<file path="config.mk">
export PLATFORM = ihp-sg13g2
export DESIGN_NAME = text_pixel_pipe
export DESIGN_NICKNAME = d
export VERILOG_FILES = /design/src/rtl/text_pixel_pipe.sv
export SDC_FILE = /design/constraint.sdc
export NUM_CORES = 1
export LEC_CHECK = 0
export BUFFER_PORTS_ARGS = -buffer_cell sg13g2_buf_2
export CAP_MARGIN = 30
export CORE_ASPECT_RATIO = 0.8
export CORE_UTILIZATION = 43
export CTS_CLUSTER_SIZE = 4
export DETAILED_ROUTE_END_ITERATION = 8
export PLACE_DENSITY_LB_ADDON = 0.15
export SLEW_MARGIN = 0
export SYNTH_ARGS = -nofsm -noshare
export SYNTH_HDL_FRONTEND = slang
export SYNTH_SLANG_ARGS = --single-unit
</file>
<file path="constraint.sdc">
create_clock -name clk -period 1 [get_ports clk]
set_input_delay 0.1 -clock clk [delete_from_list [all_inputs] [get_ports clk]]
set_output_delay 0.1 -clock clk [all_outputs]
set_load 0.1 [all_outputs]
</file>
<file path="src/rtl/text_pixel_pipe.sv">
// text_pixel_pipe
//   Two-stage text-mode pixel renderer. Stage 0 decodes the character cell
//   from the incoming pixel coordinate and issues the text-buffer read.
//   Stage 1 presents the returned character, plus the row and column within
//   the glyph, to an external glyph LUT. Stage 2 registers the lit bit, with
//   the blinking block cursor overlaid, and the delay-matched timing flags.
//
// Ports
//   clk, rst                  clock; asynchronous active-low reset
//   px_x, px_y                pixel coordinate from the timing generator
//   px_active/hsync/vsync     timing flags (syncs active-low)
//   cursor_en/col/row         cursor overlay control
//   tb_addr / tb_data         text-buffer read port (data one cycle later)
//   lut_char/vidx/hidx        glyph LUT lookup
//   lut_lit                   glyph LUT result (combinational)
//   pix_on/active/hsync/vsync rendered pixel and flags, 2 cycles after px_*

module text_pixel_pipe #(
  parameter int COLS         = 80,
  parameter int ROWS         = 60,
  parameter int ADDR_W       = 13,
  parameter int BLINK_FRAMES = 30
) (
  input  logic              clk,
  input  logic              rst,
  input  logic [9:0]        px_x,
  input  logic [9:0]        px_y,
  input  logic              px_active,
  input  logic              px_hsync,
  input  logic              px_vsync,
  input  logic              cursor_en,
  input  logic [6:0]        cursor_col,
  input  logic [5:0]        cursor_row,
  output logic [ADDR_W-1:0] tb_addr,
  input  logic [7:0]        tb_data,
  output logic [7:0]        lut_char,
  output logic [2:0]        lut_vidx,
  output logic [2:0]        lut_hidx,
  input  logic              lut_lit,
  output logic              pix_on,
  output logic              pix_active,
  output logic              pix_hsync,
  output logic              pix_vsync
);

  localparam int FCW = $clog2(BLINK_FRAMES) + 1;
  localparam logic [FCW-1:0] FC_LAST = FCW'(BLINK_FRAMES - 1);

  // stage 0 decode
  logic [6:0] col;
  logic [6:0] row;
  logic       in_range;
  logic       cur_hit;

  // stage 1
  logic [2:0] vidx1_q, vidx1_d;
  logic [2:0] hidx1_q, hidx1_d;
  logic       act1_q, act1_d;
  logic       cur1_q, cur1_d;
  logic       hs1_q, hs1_d;
  logic       vs1_q, vs1_d;

  // stage 2
  logic       pix_on_q, pix_on_d;
  logic       pix_active_q, pix_active_d;
  logic       pix_hsync_q, pix_hsync_d;
  logic       pix_vsync_q, pix_vsync_d;

  // blink
  logic [FCW-1:0] frame_cnt_q, frame_cnt_d;
  logic           blink_on_q, blink_on_d;
  logic           vs_prev_q, vs_prev_d;
  logic           frame_evt;

  always_comb begin
    col      = px_x[9:3];
    row      = px_y[9:3];
    in_range = px_active && (int'(col) < COLS) && (int'(row) < ROWS);
    tb_addr  = '0;
    if (in_range) begin
      tb_addr = ADDR_W'(ADDR_W'(row) * ADDR_W'(COLS) + ADDR_W'(col));
    end
    cur_hit = cursor_en && (col == cursor_col) && (row == {1'b0, cursor_row})
              && in_range;
  end

  always_comb begin
    vidx1_d = px_y[2:0];
    hidx1_d = px_x[2:0];
    act1_d  = in_range;
    cur1_d  = cur_hit;
    hs1_d   = px_hsync;
    vs1_d   = px_vsync;
  end

  always_comb begin
    lut_char = tb_data;
    lut_vidx = vidx1_q;
    lut_hidx = hidx1_q;
  end

  // blink_on_q is the pre-toggle value on an edge that also carries a frame
  // event, so the cursor pixel at that edge renders with the old phase.
  always_comb begin
    pix_on_d     = act1_q & (lut_lit ^ (cur1_q & blink_on_q));
    pix_active_d = act1_q;
    pix_hsync_d  = hs1_q;
    pix_vsync_d  = vs1_q;
  end

  always_comb begin
    frame_evt   = vs_prev_q & ~px_vsync;
    vs_prev_d   = px_vsync;
    frame_cnt_d = frame_cnt_q;
    blink_on_d  = blink_on_q;
    if (frame_evt) begin
      if (frame_cnt_q == FC_LAST) begin
        frame_cnt_d = '0;
        blink_on_d  = ~blink_on_q;
      end else begin
        frame_cnt_d = frame_cnt_q + FCW'(1);
      end
    end
  end

  always_ff @(posedge clk or negedge rst) begin
    if (!rst) begin
      vidx1_q      <= '0;
      hidx1_q      <= '0;
      act1_q       <= 1'b0;
      cur1_q       <= 1'b0;
      hs1_q        <= 1'b1;
      vs1_q        <= 1'b1;
      pix_on_q     <= 1'b0;
      pix_active_q <= 1'b0;
      pix_hsync_q  <= 1'b1;
      pix_vsync_q  <= 1'b1;
      frame_cnt_q  <= '0;
      blink_on_q   <= 1'b1;
      vs_prev_q    <= 1'b1;
    end else begin
      vidx1_q      <= vidx1_d;
      hidx1_q      <= hidx1_d;
      act1_q       <= act1_d;
      cur1_q       <= cur1_d;
      hs1_q        <= hs1_d;
      vs1_q        <= vs1_d;
      pix_on_q     <= pix_on_d;
      pix_active_q <= pix_active_d;
      pix_hsync_q  <= pix_hsync_d;
      pix_vsync_q  <= pix_vsync_d;
      frame_cnt_q  <= frame_cnt_d;
      blink_on_q   <= blink_on_d;
      vs_prev_q    <= vs_prev_d;
    end
  end

  assign pix_on     = pix_on_q;
  assign pix_active = pix_active_q;
  assign pix_hsync  = pix_hsync_q;
  assign pix_vsync  = pix_vsync_q;

endmodule

</file>
[Word-level counts from Yosys, hierarchy flattened]
Cells that the tools add are included.
Cells by class
  add/subtract/negate cells: 2
  multiply operators: 1
  $lt $le $gt $ge: 2
  equal/unequal tests: 3
  muxes and demuxes: 2
  bitwise logic cells: 6
  reduce and logical (&&, ||, !) cells: 6
Operators with widths (count)
  adder 13 x 7 -> 13 bit: 1
  two-way mux 13 bit: 1
  multiplier 7 x 3 -> 9 bit, second input constant: 1
  == test 7 x 6 -> 1 bit: 1
  == test 7 bit: 1
  < comparator 7 x 6 -> 1 bit, second input constant: 1
  < comparator 7 bit, second input constant: 1
  adder 6 x 1 -> 6 bit, second input constant: 1
  == test 6 x 5 -> 1 bit, second input constant: 1
  two-way mux 6 bit: 1
  logical AND 1 bit: 5
  AND 1 bit: 3
  NOT 1 bit: 2
  AND reduction 2 bit: 1
  XOR 1 bit: 1
Word-level totals
  register bits after elaboration: 21
  output and inout bits: 31

[Longest topological paths before layout]
  depth after elaboration: 4
  gate-level depth with buffers: 9
  depth with buffers taken out: 7

[Least setup slack after synthesis]
OpenSTA, ideal clock, no wires.
  kind: input port to output port
  start: input port px_y[5]
  end: output port tb_addr[10]
  data arrival time: 1.666 ns
  data required time: 0.900 ns
  setup slack: -0.766 ns
  cell stages on the path: 6
  cells stage by stage: buf_8 mux2_1 a221oi_1 nor3_2 and3_2 nor3_1
On the way
  cells in the longest elaborated chain, start to end: 3
  elaborated cells on any way between the ends: 5
Ends and longest elaborated chain
  start: declaration: line 27  | input logic [9:0] px_y,
  multiplier 7 x 3 -> 9 bit / < comparator 7 x 6 -> 1 bit (equally long branches): line 81, 78
  adder 13 x 7 -> 13 bit / logical AND 1 bit (equally long branches): line 81, 78
  two-way mux 13 bit *: line 80  | if (in_range) begin
  end: declaration: line 34  | output logic [ADDR_W-1:0] tb_addr,
Mark *: on every way between the ends. The rest lies on a longest branch, timed or not.

[Worst setup path after layout]
  start: input port px_y[4]
  end: output port tb_addr[11]
Same word-level chain as after synthesis.

==> impl_metrics.csv <==
group,metric,value,unit
final_layout,instances_no_fill,301,
sta,max_freq,828.4,MHz
place,port_buffers,62,
detailed_routing,num_vias,1571,
detailed_routing,drt_pre_antenna_iters,4,
final_layout,antenna_cells,0,
floorplan,start_util,0.4592,
worst_setup_path,path_class,"in -> out",
floorplan,core-area,6140,um^2
sta,skew,0.001263,ns
sta,rsz0062_at_grt,"true",
clock_network,cts_made_buffers,5,
detailed_routing,ant_nets,0,
clock_network,root_buffer,"buf_4",
sta,slew_viol_final,0,
synthesis,yosysUniqueCellTypes,29,
synthesis,synth_ff_type,"dfrbpq_1",
synthesis,synth.top_cells.by_area,"dfrbpq_1 (36%), xnor2_1 (12%), o21ai_1 (6.8%), buf_8 (4.2%), xor2_1 (4.1%)",
worst_setup_path,cp_slowest_cell,"mux2_2",
clock_network,clock_latency,0.19,ns
run,cap_viol_max_count,0,
sta,post-route-period-util,1.207,
power_and_ir_drop,p_per_area,552.1,nW/um^2
worst_setup_path,slowest_delay,0.21,ns
final_layout,final_area,4531,um^2
place,dpl_cell_area,3981,um^2
clock_network,htreeDepth,2,
clock_network,cts_num_sinks,21,
worst_setup_path,crit_path_frequent_cell,"buf_16",
synthesis,synth.yosys.seq_area_share,0.3649,
global_routing,grt_usage,0.07030,
final_layout,fill_cells,259,
detailed_routing,drt-total-wl,6.716,mm
outcome,status,"finished with violations",
sta,slew_headroom,0.9122,
global_routing,antenna_found_initial,0,
floorplan,taps,0,
global_routing,grt_max_degree,9,
synthesis,synth_fp_nets,239,
min_path,hold_path.class,"in -> reg",
synthesis,yosysTopAreaCell,"dfrbpq_1",
power_and_ir_drop,power,0.002501,W
sta,fanout_violations,0,
final_layout,final_core_util,0.7379,
clock_network,cts_buffer_depth,2,
floorplan,dieArea,13490,um^2
worst_setup_path,path_cells,"buf_16 -> buf_1 -> o21ai_1 -> a21oi_1 -> a21o_1 -> xnor2_1 -> and3_2 -> mux2_2 -> buf_16",
final_layout,syn2layout_area_growth,60.68,%
place,dpl.hpwl,5.335,mm
detailed_routing,routedWlPerCell,22.31,um
synthesis,yosysWarnings,1,
final_layout,drive_above_1_share,0.3488,
worst_setup_path,cp_data_arrival_time,1.11,ns
worst_setup_path,start_kind,"input pin",
place,place_inst,274,
floorplan,die_h,107.4,um
synthesis,synth_area,2820,um^2
worst_setup_path,critPathBufInv,3,
global_routing,overflow,0,
detailed_routing,via_per_inst,5.219,
synthesis,synthCells,191,
floorplan,io_pins,79,
worst_setup_path,cp_max_fo,7,
global_routing,first_global_vias,1637,
synthesis,synth_top_area_share,0.3649,
floorplan,die_x,125.5,um
place,place.gp.congestion,0.5553,
clock_network,cts.clk_slew.worst_paths,0.04,ns
sta,worst_pin_slew,0.2201,ns
floorplan,rows,18,
global_routing,grt_pass1_wl,10.43,mm
detailed_routing,drt_iter0_markers,100,
worst_setup_path,endpoint_kind,"primary output",
worst_setup_path,worst_ep_required_time,0.90,ns
synthesis,synth.avg_cell_area,14.76,um^2
synthesis,yosys.cell_count.top_type,"xnor2_1",
worst_setup_path,cp_top_family,"compound AO/OA/AOI/OAI gates",
power_and_ir_drop,p_leak,155.3,nW
outcome,violations,"setup timing",
clock_network,tritoncts,"done",
sta,fin_crit,1.207,ns
sta,setup_viol,13,
final_layout,nets,348,
power_and_ir_drop,irDropWorstVdd,9.961,mV
synthesis,ys_ff_latch,21,
sta,timing.hold.ws,0.02596,ns
detailed_routing,drcViolationCount,0,
sta,finalWorstSetupSlack,-0.2072,ns
sta,finalHoldViolCount,0,
synthesis,synth_commonest_cells,"xnor2_1 (23), dfrbpq_1 (21), o21ai_1 (21)",
-- placed cells by master (no fill, tap or decap), drive strengths merged --
cell / instances
buf: 121
xnor2: 23
o21ai: 21
dfrbpq: 21
inv: 15
nor2: 13
nand2: 11
and2: 10
xor2: 8
a21oi: 8
nand3: 7
dlygate4sd3: 6
or2: 4
a21o: 4
nand4: 4
nor3: 4
or3: 3
nand2b: 3
nor4: 3
nor2b: 3
and3: 3
a22oi: 2
mux2: 2
a221oi: 2
-- repair_timing --
action / in CTS / in global routing
pin swaps: 26 / 18
resized for setup: 27 / 9
endpoints found under the setup margin: 14 / 14
hold buffers: 6 / 0
endpoints found under the hold margin: 6 / 0
setup buffers: 9 / 5
-- metrics by stage --
stage          setup TNS (ns)  worst slack, ns
5_1_grt                -2.560          -0.2680
3_3_place_gp           -3.082          -0.2703
6_report               -1.647          -0.2072
2_1_floorplan          -1.413          -0.3259
3_5_place_dp           -3.124          -0.3072
4_1_cts                -1.683          -0.2131
-- layer usage --
layer	track usage	wire length, um	up-vias
Metal1	-	-	861
Metal2	0.1622	3253	677
Metal3	0.1230	3343	33
Metal4	0.001481	118	0
Metal5	0	0	-
-- flip-flops by register name (all words and copies together), names as in the netlist --
name / cells
pix_vsync: 1
frame_cnt_q: 6
cur1_q: 1
act1_q: 1
lut_hidx: 3
pix_active: 1
pix_on: 1
hs1_q: 1
vs_prev_q: 1
pix_hsync: 1
lut_vidx: 3
blink_on_q: 1
-- logic make-up after synthesis --
kind of cell,after synthesis,share of synthesized area
simple gates,68,0.2182
compound gates,37,0.1293
buf+inv,32,0.1152
xor+xnor,31,0.1596
flops,21,0.3649
mux,2,0.01287
-- power breakdown --
part | total, W | switching, W | internal (W)
sequential | 0.00133 | 0.0000612 | 0.00127
combinational | 0.000792 | 0.000407 | 0.000385
clock | 0.000374 | 0.000181 | 0.000193
total | 0.00250 | 0.000649 | 0.00185
-- final cells by class --
class	count	area (um^2)	share of cell area
inverters	12	67.13	0.01482
clock buffers	5	72.58	0.01602
flip-flops and latches	21	1029	0.2271
clock inverters	3	16.33	0.003604
multi-input cells	138	1546	0.3412
repair buffers	122	1800	0.3973
-- final timing paths --
kind / endpoint / startpoint / cells past startpoint / slack [ns]
max: tb_addr[11] / px_y[4] / 9 / -0.21
min: hs1_q$_DFF_PN1_ / px_hsync / 2 / 0.03
max reg2reg: frame_cnt_q[1]$_DFFE_PN0P_ / vs_prev_q$_DFF_PN1_ / 7 / 0.08
min reg2reg: pix_hsync$_DFF_PN1_ / hs1_q$_DFF_PN1_ / 0 / 0.20
max in group asynchronous: frame_cnt_q[5]$_DFFE_PN0P_ / rst / 2 / 0.58
min in group asynchronous: pix_vsync$_DFF_PN1_ / rst / 1 / 0.15
Note: power is estimated with default switching activity, not from simulation.
